===== src/rtl/sio_dmu_pkg.sv =====
// Shared constants, FSM encoding and parity helper for the SIU-to-DMU outbound scheduler.
package sio_dmu_pkg;

  localparam int SIO_DMU_BEATS  = 4;
  localparam int SIO_DMU_DATA_W = 128;
  localparam int SIO_DMU_PAR_W  = SIO_DMU_DATA_W / 16;

  typedef enum logic [1:0] {IDLE, HDR, DATA} sched_state_e;

  // Even parity over each 16-bit lane of a bus word.
  function automatic logic [SIO_DMU_PAR_W-1:0] calc_parity(input logic [SIO_DMU_DATA_W-1:0] d);
    logic [SIO_DMU_PAR_W-1:0] p;
    p = '0;
    for (int i = 0; i < SIO_DMU_PAR_W; i++) p[i] = ^d[16*i +: 16];
    return p;
  endfunction

endpackage


===== src/rtl/sio_dmu_out_sched_if.sv =====
// SIU-to-DMU outbound bus: header/payload word, parity and the returning credit pulse.
interface sio_dmu_out_sched_if;
  import sio_dmu_pkg::*;

  logic                      sio_dmu_hdr_vld;
  logic                      sio_dmu_datareq;
  logic [SIO_DMU_DATA_W-1:0] sio_dmu_data;
  logic [SIO_DMU_PAR_W-1:0]  sio_dmu_parity;
  logic                      dmu_sio_credit;

  modport master (
    output sio_dmu_hdr_vld, sio_dmu_datareq, sio_dmu_data, sio_dmu_parity,
    input  dmu_sio_credit
  );

  modport slave (
    input  sio_dmu_hdr_vld, sio_dmu_datareq, sio_dmu_data, sio_dmu_parity,
    output dmu_sio_credit
  );
endinterface


===== src/rtl/sio_dmu_rr_arb.sv =====
// Round-robin arbiter: search starts at the source after the last advanced winner.
module sio_dmu_rr_arb #(
  parameter int NUM_REQ = 2
) (
  input  logic                       iol2clk,
  input  logic                       rst,
  input  logic [NUM_REQ-1:0]         req,
  input  logic                       adv,
  output logic [NUM_REQ-1:0]         gnt,
  output logic [$clog2(NUM_REQ)-1:0] gnt_idx
);
  localparam int IW = $clog2(NUM_REQ);
  localparam int CW = IW + 1;

  logic [IW-1:0] ptr;
  logic [CW-1:0] cand;

  // Descending scan so the candidate closest to ptr is the last (winning) write.
  always_comb begin
    gnt     = '0;
    gnt_idx = '0;
    cand    = '0;
    for (int k = NUM_REQ - 1; k >= 0; k--) begin
      cand = {1'b0, ptr} + CW'(k);
      if (cand >= CW'(NUM_REQ)) cand = cand - CW'(NUM_REQ);
      if (req[cand[IW-1:0]]) begin
        gnt                = '0;
        gnt[cand[IW-1:0]]  = 1'b1;
        gnt_idx            = cand[IW-1:0];
      end
    end
  end

  always_ff @(posedge iol2clk) begin
    if (rst) begin
      ptr <= '0;
    end else if (adv) begin
      ptr <= (gnt_idx == IW'(NUM_REQ - 1)) ? '0 : gnt_idx + 1'b1;
    end
  end

endmodule


===== src/rtl/sio_dmu_out_sched.sv =====
// Credit-gated round-robin scheduler sequencing header + 4-beat payload onto the sio_dmu bus.
// Define SIO_DMU_PARITY_EN to generate per-16-bit even parity; otherwise parity is tied to 0.
module sio_dmu_out_sched
  import sio_dmu_pkg::*;
#(
  parameter int NUM_REQ = 2,
  parameter int CREDITS = 4
) (
  input  logic                              iol2clk,
  input  logic                              rst,
  input  logic [NUM_REQ-1:0]                src_vld,
  input  logic [NUM_REQ-1:0]                src_has_data,
  input  logic [NUM_REQ*SIO_DMU_DATA_W-1:0] src_hdr,
  input  logic [NUM_REQ*SIO_DMU_DATA_W-1:0] src_data,
  output logic [NUM_REQ-1:0]                src_hdr_ack,
  output logic [NUM_REQ-1:0]                src_beat_rd,
  output logic                              cred_ovf,
  sio_dmu_out_sched_if.master               dmu
);
  localparam int IW = $clog2(NUM_REQ);
  localparam int CW = 4;
  localparam logic [CW-1:0] CRED_MAX  = CW'(CREDITS);
  localparam logic [1:0]    LAST_BEAT = 2'(SIO_DMU_BEATS - 1);

  sched_state_e              state, state_nxt;
  logic [1:0]                beat_cnt, beat_cnt_nxt;
  logic [IW-1:0]             win_idx;
  logic                      win_data;
  logic [CW-1:0]             cred_cnt;
  logic [NUM_REQ-1:0]        arb_gnt;
  logic [IW-1:0]             arb_idx;
  logic                      bus_free, issue, beat_take;
  logic [SIO_DMU_DATA_W-1:0] data_nxt;
  logic [SIO_DMU_DATA_W-1:0] hdr_a [NUM_REQ];
  logic [SIO_DMU_DATA_W-1:0] dat_a [NUM_REQ];
  logic                      hdr_vld_p1, datareq_p1;
  logic [SIO_DMU_DATA_W-1:0] data_p1;

  for (genvar gi = 0; gi < NUM_REQ; gi++) begin : g_unpack
    assign hdr_a[gi] = src_hdr[gi*SIO_DMU_DATA_W +: SIO_DMU_DATA_W];
    assign dat_a[gi] = src_data[gi*SIO_DMU_DATA_W +: SIO_DMU_DATA_W];
  end

  sio_dmu_rr_arb #(.NUM_REQ(NUM_REQ)) u_arb (
    .iol2clk (iol2clk),
    .rst     (rst),
    .req     (src_vld),
    .adv     (issue),
    .gnt     (arb_gnt),
    .gnt_idx (arb_idx)
  );

  // Pulses are suppressed during reset so an abandoned packet sees no further reads.
  always_comb begin
    state_nxt    = state;
    beat_cnt_nxt = beat_cnt;
    bus_free     = 1'b0;
    beat_take    = 1'b0;
    case (state)
      IDLE: bus_free = 1'b1;
      HDR: begin
        if (win_data) begin
          beat_take    = 1'b1;
          beat_cnt_nxt = 2'd0;
          state_nxt    = DATA;
        end else begin
          bus_free = 1'b1;
        end
      end
      DATA: begin
        if (beat_cnt == LAST_BEAT) begin
          bus_free = 1'b1;
        end else begin
          beat_take    = 1'b1;
          beat_cnt_nxt = beat_cnt + 2'd1;
        end
      end
      default: state_nxt = IDLE;
    endcase
    issue     = !rst && bus_free && (|src_vld) && (cred_cnt != '0);
    beat_take = beat_take && !rst;
    if (bus_free) state_nxt = issue ? HDR : IDLE;
  end

  assign src_hdr_ack = issue ? arb_gnt : '0;
  assign src_beat_rd = beat_take ? (NUM_REQ'(1) << win_idx) : '0;
  assign data_nxt    = issue ? hdr_a[arb_idx] : (beat_take ? dat_a[win_idx] : '0);

  always_ff @(posedge iol2clk) begin
    if (rst) begin
      state    <= IDLE;
      beat_cnt <= 2'd0;
      win_idx  <= '0;
      win_data <= 1'b0;
      cred_cnt <= CRED_MAX;
      cred_ovf <= 1'b0;
    end else begin
      state    <= state_nxt;
      beat_cnt <= beat_cnt_nxt;
      if (issue) begin
        win_idx  <= arb_idx;
        win_data <= src_has_data[arb_idx];
      end
      if (issue && !dmu.dmu_sio_credit) begin
        cred_cnt <= cred_cnt - 1'b1;
      end else if (!issue && dmu.dmu_sio_credit) begin
        if (cred_cnt == CRED_MAX) cred_ovf <= 1'b1;
        else                      cred_cnt <= cred_cnt + 1'b1;
      end
    end
  end

  // ---- p1: registered bus word ----
  always_ff @(posedge iol2clk) begin
    if (rst) begin
      hdr_vld_p1 <= 1'b0;
      datareq_p1 <= 1'b0;
      data_p1    <= '0;
    end else begin
      hdr_vld_p1 <= issue;
      datareq_p1 <= issue && src_has_data[arb_idx];
      data_p1    <= data_nxt;
    end
  end

  assign dmu.sio_dmu_hdr_vld = hdr_vld_p1;
  assign dmu.sio_dmu_datareq = datareq_p1;
  assign dmu.sio_dmu_data    = data_p1;

`ifdef SIO_DMU_PARITY_EN
  logic [SIO_DMU_PAR_W-1:0] parity_p1;

  always_ff @(posedge iol2clk) begin
    if (rst) parity_p1 <= '0;
    else     parity_p1 <= calc_parity(data_nxt);
  end

  assign dmu.sio_dmu_parity = parity_p1;
`else
  assign dmu.sio_dmu_parity = '0;
`endif

endmodule


===== src/flat_wrapper.sv =====
// flat-port wrapper written by rule: the top's interface ports become plain ports
module sio_dmu_out_sched_flat import sio_dmu_pkg::*;
#(
  parameter int NUM_REQ = 2,
  parameter int CREDITS = 4
)
  (iol2clk, rst, src_vld, src_has_data, src_hdr, src_data, src_hdr_ack, src_beat_rd, cred_ovf, dmu_sio_dmu_hdr_vld, dmu_sio_dmu_datareq, dmu_sio_dmu_data, dmu_sio_dmu_parity, dmu_dmu_sio_credit);
  sio_dmu_out_sched_if dmu_i ();
  input  logic iol2clk;
  input  logic rst;
  input  logic [NUM_REQ-1:0] src_vld;
  input  logic [NUM_REQ-1:0] src_has_data;
  input  logic [NUM_REQ*SIO_DMU_DATA_W-1:0] src_hdr;
  input  logic [NUM_REQ*SIO_DMU_DATA_W-1:0] src_data;
  output logic [NUM_REQ-1:0] src_hdr_ack;
  output logic [NUM_REQ-1:0] src_beat_rd;
  output logic cred_ovf;
  output wire logic [$bits(dmu_i.sio_dmu_hdr_vld)-1:0] dmu_sio_dmu_hdr_vld;
  output wire logic [$bits(dmu_i.sio_dmu_datareq)-1:0] dmu_sio_dmu_datareq;
  output wire logic [$bits(dmu_i.sio_dmu_data)-1:0] dmu_sio_dmu_data;
  output wire logic [$bits(dmu_i.sio_dmu_parity)-1:0] dmu_sio_dmu_parity;
  input wire logic [$bits(dmu_i.dmu_sio_credit)-1:0] dmu_dmu_sio_credit;
  assign dmu_sio_dmu_hdr_vld = dmu_i.sio_dmu_hdr_vld;
  assign dmu_sio_dmu_datareq = dmu_i.sio_dmu_datareq;
  assign dmu_sio_dmu_data = dmu_i.sio_dmu_data;
  assign dmu_sio_dmu_parity = dmu_i.sio_dmu_parity;
  assign dmu_i.dmu_sio_credit = dmu_dmu_sio_credit;
  sio_dmu_out_sched #(.NUM_REQ(NUM_REQ), .CREDITS(CREDITS)) u_core (.iol2clk(iol2clk), .rst(rst), .src_vld(src_vld), .src_has_data(src_has_data), .src_hdr(src_hdr), .src_data(src_data), .src_hdr_ack(src_hdr_ack), .src_beat_rd(src_beat_rd), .cred_ovf(cred_ovf), .dmu(dmu_i));
endmodule

===== config.mk =====
export PLATFORM = asap7
export DESIGN_NAME = sio_dmu_out_sched_flat
export DESIGN_NICKNAME = d
export VERILOG_FILES = /design/src/rtl/sio_dmu_pkg.sv /design/src/rtl/sio_dmu_out_sched_if.sv /design/src/rtl/sio_dmu_rr_arb.sv /design/src/rtl/sio_dmu_out_sched.sv /design/src/flat_wrapper.sv
export SDC_FILE = /design/constraint.sdc
export NUM_CORES = 1
export LEC_CHECK = 0
export BUFFER_PORTS_ARGS = -buffer_cell BUFx2_ASAP7_75t_R
export CAP_MARGIN = 20
export CORE_AREA = 0.5 0.5 22.1 22.3
export CORNER = BC
export DETAILED_ROUTE_END_ITERATION = 10
export DIE_AREA = 0 0 22.6 22.8
export SLEW_MARGIN = 20
export SYNTH_ARGS = -nofsm -noshare
export SYNTH_HDL_FRONTEND = slang
export SYNTH_SLANG_ARGS = --single-unit

===== constraint.sdc =====
# times in ps, capacitances in fF
create_clock -name iol2clk -period 495 [get_ports iol2clk]
set_input_delay 49.5 -clock iol2clk [delete_from_list [all_inputs] [get_ports iol2clk]]
set_output_delay 49.5 -clock iol2clk [all_outputs]
set_load 2 [all_outputs]

After elaboration in Yosys (flattened, before gate mapping)
Index checks and enable logic that the tools add are counted.
{ "totals": {"output_inout_bits": 143, "ff_bits": 142, "inputBits": 519, "latchBits": 0, "mem_bits_ro": 0, "mem_count": 0, "ramBits": 0, "elab_cells": 104} }
{ "op_classes": {"magnitude_cmp": 9, "mux": 43, "div_mod_pow": 0, "mul": 0, "n_eq_ne": 9, "add_sub_neg": 7, "n_shift": 1, "reduce_logical": 22, "n_bitwise": 3} }
{ "op_table": {"columns": ["cell", "count"], "rows": [
  ["$mux 128", 8],
  ["$mux 1", 18],
  ["$mux 2", 8],
  ["$mux 4", 3],
  ["$logic_and 1x1->1", 9],
  ["$pmux 2 s2", 2],
  ["$ge 2x2->1 const B", 3],
  ["$lt 1x2->1 const B", 3],
  ["$ne 2x1->1 const B", 3],
  ["$reduce_and 3->1", 2],
  ["$add 4x1->4 const B", 1],
  ["$eq 2x2->1 const B", 2],
  ["$eq 4x3->1 const B", 1],
  ["$not 1->2", 2],
  ["$reduce_and 2->1", 2],
  ["$reduce_bool 2->1", 2],
  ["$reduce_bool 4->1", 1],
  ["$reduce_or 2->1", 2],
  ["$sub 4x1->4 const B", 1],
  ["$logic_not 1->1", 3],
  ["$ne 3x1->1 const B", 1],
  ["$pmux 1 s3", 1],
  ["$add 1x1->2 const B", 1],
  ["$add 2x1->2 const B", 1],
  ["11 further kinds", 14]
]} }

Depth between registers and ports, before layout
Gate-level depths: netlist (run 1).
{ "logic_depth": {"word_depth": 12, "mapped_depth": 10, "mapped_depth_nobuf": 8} }

Hierarchy
A second synthesis (run 1) with hierarchy kept.
{ "hier_totals": {"cells_unflattened": 951, "hier_area_um2": 111.683} }
{ "modules_own_cells": {"columns": ["mod", "n_inst", "cells_each", "area_each_um2", "seq_area_each_um2"], "rows": [
  ["sio_dmu_out_sched", 1, 942, 110.546, 41.116],
  ["sio_dmu_rr_arb", 1, 9, 1.137, 0.292]
]} }

Worst setup path before layout (run 1)
OpenSTA, ideal clock, no wires.
{ "synth_path": {"path_kind": "input-to-reg", "start": "in rst", "end": "reg u_core.cred_cnt[2]", "arrival_time_ps": 224.0, "t_required_ps": 484.5, "stages": 9, "path_slack_ps": 260.5, "setup_time_ps": 10.5, "path_buffers": 2, "cell_sequence": "BUFx2 -> NOR3x1 -> AND3x1 -> BUFx2 -> FAx1 -> INVx1 -> AND3x1 -> AOI221x1 -> OR4x1"} }
{ "synth_between": {"elab_chain_cells": 8, "elab_cells_between_ends": 11, "cone_classes": "eq/ne: 1; mux: 1; reduce/logical: 9"} }
{ "synth_lines": {"columns": ["item", "line", "rtl"], "rows": [
  ["from (decl)", "flat_wrapper.sv:10", "input logic rst;"],
  ["$logic_not 1->1", "sio_dmu_out_sched.sv:80", "issue = !rst && bus_free && (|src_vld) && (cred_cnt != '0);"],
  ["$logic_and 1x1->1 (3 in series)", "sio_dmu_out_sched.sv:80", null],
  ["$logic_not 1->1", "sio_dmu_out_sched.sv:106", "end else if (!issue && dmu.dmu_sio_credit) begin"],
  ["$logic_and 1x1->1", "sio_dmu_out_sched.sv:106", null],
  ["$reduce_bool 2->1 (no source line)", null, null],
  ["$reduce_and 2->1 (no source line)", null, null],
  ["to (signal assigned)", "sio_dmu_out_sched.sv:105", "cred_cnt <= cred_cnt - 1'b1;"],
  ["to (signal assigned)", "sio_dmu_out_sched.sv:108", "else cred_cnt <= cred_cnt + 1'b1;"],
  ["to (decl)", "sio_dmu_out_sched.sv:29", "logic [CW-1:0] cred_cnt;"]
]} }
Several ways; a longest one is shown, not always the timed one.
A chain may end at the register's enable or synchronous reset.

Worst setup path in the final report (run 1)
{ "layout_path": {"start": "reg u_core.state[0]", "end": "reg u_core.data_p1[58], in the netlist u_core.dmu.sio_dmu_data[58]"} }
{ "layout_between": {"elab_chain_cells": 6, "elab_cells_between_ends": 11, "cone_classes": "eq/ne: 2; mux: 4; reduce/logical: 5"} }
{ "layout_lines": {"columns": ["item", "line", "rtl"], "rows": [
  ["from (decl)", "sio_dmu_out_sched.sv:25", "sched_state_e state, state_nxt;"],
  ["from (signal assigned)", "sio_dmu_out_sched.sv:98", "state <= state_nxt;"],
  ["$eq 2x2->1, or another cell as far along", "sio_dmu_out_sched.sv:59", "case (state)"],
  ["$pmux 1 s3", "sio_dmu_out_sched.sv:59", null],
  ["$logic_and 1x1->1 (3 in series)", "sio_dmu_out_sched.sv:80", null],
  ["$mux 128 (*)", "sio_dmu_out_sched.sv:87", "assign data_nxt = issue ? hdr_a[arb_idx] : (beat_take ? dat_a[win_idx] : '0);"],
  ["to (signal assigned)", "sio_dmu_out_sched.sv:122", "data_p1 <= data_nxt;"],
  ["to (decl)", "sio_dmu_out_sched.sv:37", "logic [SIO_DMU_DATA_W-1:0] data_p1;"]
]} }
Mark *: on every way between the ends. The rest lies on a longest branch, timed or not.

==> run_results.csv, run 1 <==
group,metric,value,unit
outcome,status,"finished clean",
cells_and_area,layout.nets,2013,
sta,fin_ws,110,ps
clock_tree,cts_max_level,4,
clock_tree,clockBufferDepth,2,
clock_tree,clkLatencyLatePin,61,ps
route,routed_wirelength,4100,um
setup_path,worstPathRequired,553,ps
sta,grt_setup_unrepaired,"false",
sta,finalMaxSlewViolations,0,
global_route,grt_pass1_vias,10900,
die,initial_core_util,22.6,%
run,maxCapViolations,0,
cells_and_area,fill_cells,2219,
setup_path,critPathArrivalTime,442,ps
die,die-area,515,um2
sta,hold_viol,0,
sta,finalSetupViolCount,0,
place,dp_hpwl,3170,um
setup_path,rr_startpoint,"u_core.state[0]",
pwr,ir_drop,6.27,mV
setup_path,crit_start,"u_core.state[0]",
setup_path,crit_type,"reg2reg",
route,drtIter0Drc,314,
clock_tree,cts_resized,0,
min_path,hp-class,"in2reg",
pwr,leakagePower,0.105,uW
sta,worst_pin_slew,265,ps
setup_path,cp_num_buf_inv,2,
clock_tree,postCtsSetupBuffers,0,
logic_synthesis,ys_warn_count,1,
clock_tree,path_clk_slew,10,ps
setup_path,worst_setup_path_end_kind,"register",
die,die_y,22.8,um
cells_and_area,multiInputGateArea,51.0,um2
global_route,grt_overflow,0,
sta,finalCriticalPeriod,385,ps
setup_path,cp_cell_sequence,"NOR2x1 -> AND2x2 -> OA21x2 -> BUFx6f -> AO222x2 -> BUFx2",
cells_and_area,seq_area,41.4,um2
sta,skew,5.73,ps
route,wl_m4,717,um
cells_and_area,area.growth.synth_to_final,57.8,%
route,avgRoutedWirePerCell,2.46,um
pwr,powerDensity,10700,nW/um2
route,num_vias,11300,
logic_synthesis,synth_cell_type_count,29,
route,ant_nets,0,
route,avgViaCountPerCell,6.79,
clock_tree,clock-sinks,142,
route,wl_m2,1350,um
place,finalWeightedCongestion,0.593,
route,wl_m3,1670,um
die,ios,662,
logic_synthesis,synth_area,105,um2
cells_and_area,drive_gt1_share,69.3,%
die,rows,80,
min_path,hp-start,"src_hdr[208]",
sta,fmax,2600,MHz
route,dr.pass1.iters,4,
sta,fin_tns_setup,0,ps
place,io_buffer_count,653,
sta,finalCritPeriodShare,77.7,%
place,dpl_worst_slack,173,ps
global_route,grt_pass1_wl,5910,um
logic_synthesis,post_synth.cell_area_avg,0.130,um2
setup_path,critPathTopFamily,"compound AO/OA/AOI/OAI gates",
setup_path,critical-path-max-stage-delay,63,ps
route,route.detailed.drc,0,
clock_tree,cts_buffers,17,
die,core_area,465,um2
logic_synthesis,syn_inst,810,
setup_path,slowest_stage,"AO222x2",
global_route,grt_util_all_layers,9.31,%
setup_path,worst-path-max-fanout,69,
sta,relSlewSlack,17.3,%
global_route,grt_max_degree,130,
setup_path,crit_path_start_kind,"register",
cells_and_area,diodes,0,
die,die_width,22.6,um
clock_tree,cts_tree,"done",
logic_synthesis,ys_ff_latch,142,
logic_synthesis,yosysSeqAreaShare,39.3,%
clock_tree,root_buffer,"BUFx8",
## cells by family (layout without fill, tap and decap cells)
logic type,after synthesis,in the layout,synth area share (%)
buffers and inverters,226,915,12.3
other,1,8,0.0415
AOI/OAI and AO/OA,280,280,34.6
and+or+nand+nor,160,160,13.6
adders and majority gates,1,1,0.194
DFF,142,142,39.3
## report_power, final
part           internal, uW  switching (uW)
sequential              539            26.4
combinational           316             230
clock                   448             220
## sequential cells by signal, indices dropped and copies added, names as in the netlist
signal and cells:
u_core.dmu.sio_dmu_data 128, u_core.cred_cnt 4, u_core.beat_cnt 2, u_core.state 2, u_core.cred_ovf 1, u_core.dmu.sio_dmu_datareq 1, u_core.dmu.sio_dmu_hdr_vld 1, u_core.u_arb.ptr 1
u_core.win_data 1, u_core.win_idx 1
## placed cells by master, fill, tap and decap left out, types with 6 or more instances in the layout
master,count
TIELOx1,8
INVx1,144
BUFx3,6
DFFHQNx1,141
OA21x2,6
AND2x2,133
AO21x1,132
BUFx16f,16
BUFx2,728
AO222x2,129
## area by class of cell
type | count | share of cell area [%]
Timing Repair Buffer | 738 | 32.6
Multi-Input combinational cell | 441 | 30.7
Sequential cell | 142 | 24.9
Clock buffer | 25 | 4.52
Inverter | 145 | 3.83
Tap cell | 160 | 2.81
Clock inverter | 7 | 0.403
Tie cell | 8 | 0.210
## metrics by stage
stage,util (%),hold slack [ps],instance area [um2],std cells,total power (uW)
final,35.7,3.85,166,1666,1780
after floorplan,-,35.3,106,817,913
after CTS,35.1,0.0486,163,1628,1780
after detailed placement,32.8,36.8,153,1560,1100
after global routing,35.7,0.00949,166,1666,1830
after global placement,32.8,36.5,153,1560,1100
## final timing paths
check             slack [ps]  depth (start not counted)                     endpoint
setup / recovery         110                          6  u_core.dmu.sio_dmu_data[58]
hold / removal             4                          2  u_core.dmu.sio_dmu_data[80]
setup reg to reg         110                          6  u_core.dmu.sio_dmu_data[58]
hold reg to reg           37                          1              u_core.cred_ovf
## cell usage after synthesis, drive strengths merged
cell type,number,area (um2)
AND3,6,0.525
OR3,4,0.350
INV,145,6.34
AOI211,1,0.175
NAND3,1,0.160
AND4,5,0.510
NAND2,2,0.233
TIELO,1,0.0437
FA,1,0.204
BUF,81,6.58
OA21,6,0.612
AND2,133,11.6
AOI21,3,0.350
AO21,132,11.5
NOR3,1,0.160
AO222,129,22.6
AO32,4,0.467
OAI21,2,0.233
OR4,2,0.204
NOR2,5,0.496
AO22,1,0.131
OR2,1,0.0875
DFFHQN,142,41.4
OAI22,1,0.146
AOI221,1,0.204
## what timing repair did
action	in CTS	in global routing
hold buffers	36	38
setup endpoints to repair	0	0
hold endpoints to repair	25	25
## per-layer routing
layer	track usage (%)	share of wire [%]	vias up
M1	-	-	4276
M2	19.4	33	5510
M3	15.7	41	1130
M4	5.85	17	397
M5	5.56	8.9	2
M6	0	0	0
M7	0	0	-
Power figures use the tool's default switching activity.
==> run 2: changes to the inputs <==
- CORE_AREA: 0.5 0.5 22.1 22.3 -> 0.5 0.5 22.4 22.6
- DIE_AREA: 0 0 22.6 22.8 -> 0 0 22.9 23.1
- clock period: 495 -> 325 ps (I/O delays scaled with it)
==> run 2 against run 1 <==
Final area increased by 20%. Critical path depth did not move. Core utilization increased by 6.1 points. Register-to-register slack lost 53 ps. Sequential share of layout area down 4.2 points. Global-route usage grew 0.78 points. Via count up 21%. Routed wire length rose by 17%. Largest cell class unchanged. Clock skew grew 1.8 ps. Clock power rose by 36%.
==> run_results.csv, run 2 (synthesis results as in run 1) <==
group,metric,value,unit
outcome,status,"finished clean",
clock_tree,clock-sinks,142,
min_path,min_path_cells,4,
pwr,ir_drop,7.78,mV
sta,grt_setup_unrepaired,"false",
cells_and_area,final_common_cell,"BUFx2",
global_route,grt_max_degree,87,
die,die_y,23.1,um
setup_path,reg2reg_depth,8,
die,core_area,477,um2
sta,fin_tns_setup,0,ps
sta,finalSetupViolCount,0,
place,place_inst,1570,
sta,finalCriticalPeriod,301,ps
cells_and_area,layout_common_cells,"BUFx2, INVx1, DFFHQNx1",
setup_path,worst_setup_path_end_kind,"primary output",
sta,skew,7.55,ps
run,maxCapViolations,0,
setup_path,worstPathRequired,293,ps
pwr,p_total,2780,uW
place,finalWeightedCongestion,0.616,
route,num_vias,13600,
global_route,grt_util_all_layers,10.1,%
sta,holdWs,4.49,ps
route,ant_nets,0,
die,die_width,22.9,um
setup_path,critPathArrivalTime,268,ps
clock_tree,path_clk_slew,13,ps
cells_and_area,fill_cells,2179,
die,rows,81,
place,io_buffer_count,653,
cells_and_area,drive_gt1_share,76.4,%
die,die-area,529,um2
sta,hold_viol,0,
setup_path,crit_type,"reg2out",
sta,worst_pin_slew,200,ps
sta,relSlewSlack,37.4,%
setup_path,crit_path_start_kind,"register",
cells_and_area,largest_reg_flops,128,
clock_tree,root_buffer,"BUFx8",
route,drtIter0Drc,250,
clock_tree,clkLatencyLatePin,63,ps
pwr,leakagePower,0.125,uW
pwr,powerDensity,13900,nW/um2
route,wl_m3,2210,um
global_route,grt_overflow,0,
sta,finalMaxSlewViolations,0,
clock_tree,clockBufferDepth,2,
setup_path,worst-path-max-fanout,22,
route,avgViaCountPerCell,6.44,
route,wl_m2,1570,um
route,routed_wirelength,4810,um
global_route,grt_pass1_vias,12500,
place,dp_hpwl,3470,um
min_path,hp-class,"in2reg",
cells_and_area,instances_no_fill,2119,
sta,fmax,3330,MHz
clock_tree,cts_buffers,17,
cells_and_area,layout.nets,2464,
global_route,grt_pass1_wl,6610,um
cells_and_area,area.growth.synth_to_final,89.4,%
sta,finalCritPeriodShare,92.5,%
cells_and_area,diodes,0,
die,ios,662,
clock_tree,cts_max_level,4,
route,avgRoutedWirePerCell,2.27,um
route,route.detailed.drc,0,
die,initial_core_util,22.1,%
route,wl_m4,690,um
route,dr.pass1.iters,4,
clock_tree,cts_tree,"done",
## run 2: changes by cell type in the layout (fill, tap and decap cells not counted), sizes merged
cell and change:
CKINVDC +5, BUF +444, INV +2
## run 2: final cells by class
type                    instances  area [um2]  share of cell area, %
repair buffers               1189        87.5                   43.9
multi-input cells             441        51.0                   25.6
flip-flops and latches        142        41.4                   20.8
inverters                     145        6.37                   3.19
clock buffers                  18        5.54                   2.78
well taps                     162        4.72                   2.37
clock inverters                14        2.57                   1.29
tie cells                       8       0.350                  0.175
## run 2: final timing paths
path	to	startpoint	slack, ps
setup / recovery	src_beat_rd[1]	u_core.state[1]	24
hold / removal	u_core.dmu.sio_dmu_data[110]	src_data[238]	4
setup reg to reg	u_core.dmu.sio_dmu_data[4]	u_core.cred_cnt[2]	58
hold reg to reg	u_core.cred_ovf	u_core.cred_ovf	38
## run 2: worst max-delay path, cell delays in order (launching register included)
cell and delay, ps:
DFFHQNx1 49, INVx1 23, AND3x1 22, OA21x2 42, BUFx3 31, AND2x2 19
BUFx2 15
## run 2: report_power, final
part / switching (uW) / internal, uW
Combinational: 408 / 601
Sequential: 41.1 / 820
Clock: 372 / 534
Total: 821 / 1960
## run 2: timing repair
item	in CTS	in global routing
hold buffers	322	191
endpoints found under the hold margin	134	122
setup buffers	0	4
resized for setup	0	0
endpoints found under the setup margin	0	1
## run 2: through the flow
| step | setup WS, ps | util, % | instance area (um2) |
|---|---|---|---|
| after floorplan | 95.5 | - | 106 |
| after global placement | 77.1 | 32.2 | 154 |
| after detailed placement | 73.4 | 32.2 | 154 |
| after CTS | 9.65 | 38.8 | 185 |
| after global routing | 13.5 | 41.8 | 200 |
| final | 24.3 | 41.8 | 200 |
## run 2: routing by layer
metal	vias to the layer above	GRT usage, %	part of all wire [%]
M1	5178	-	-
M2	6717	19.8	33
M4	421	6.57	14
M6	2	0	0
M3	1315	19.1	46
M5	4	4.39	7.1
M7	-	0	0
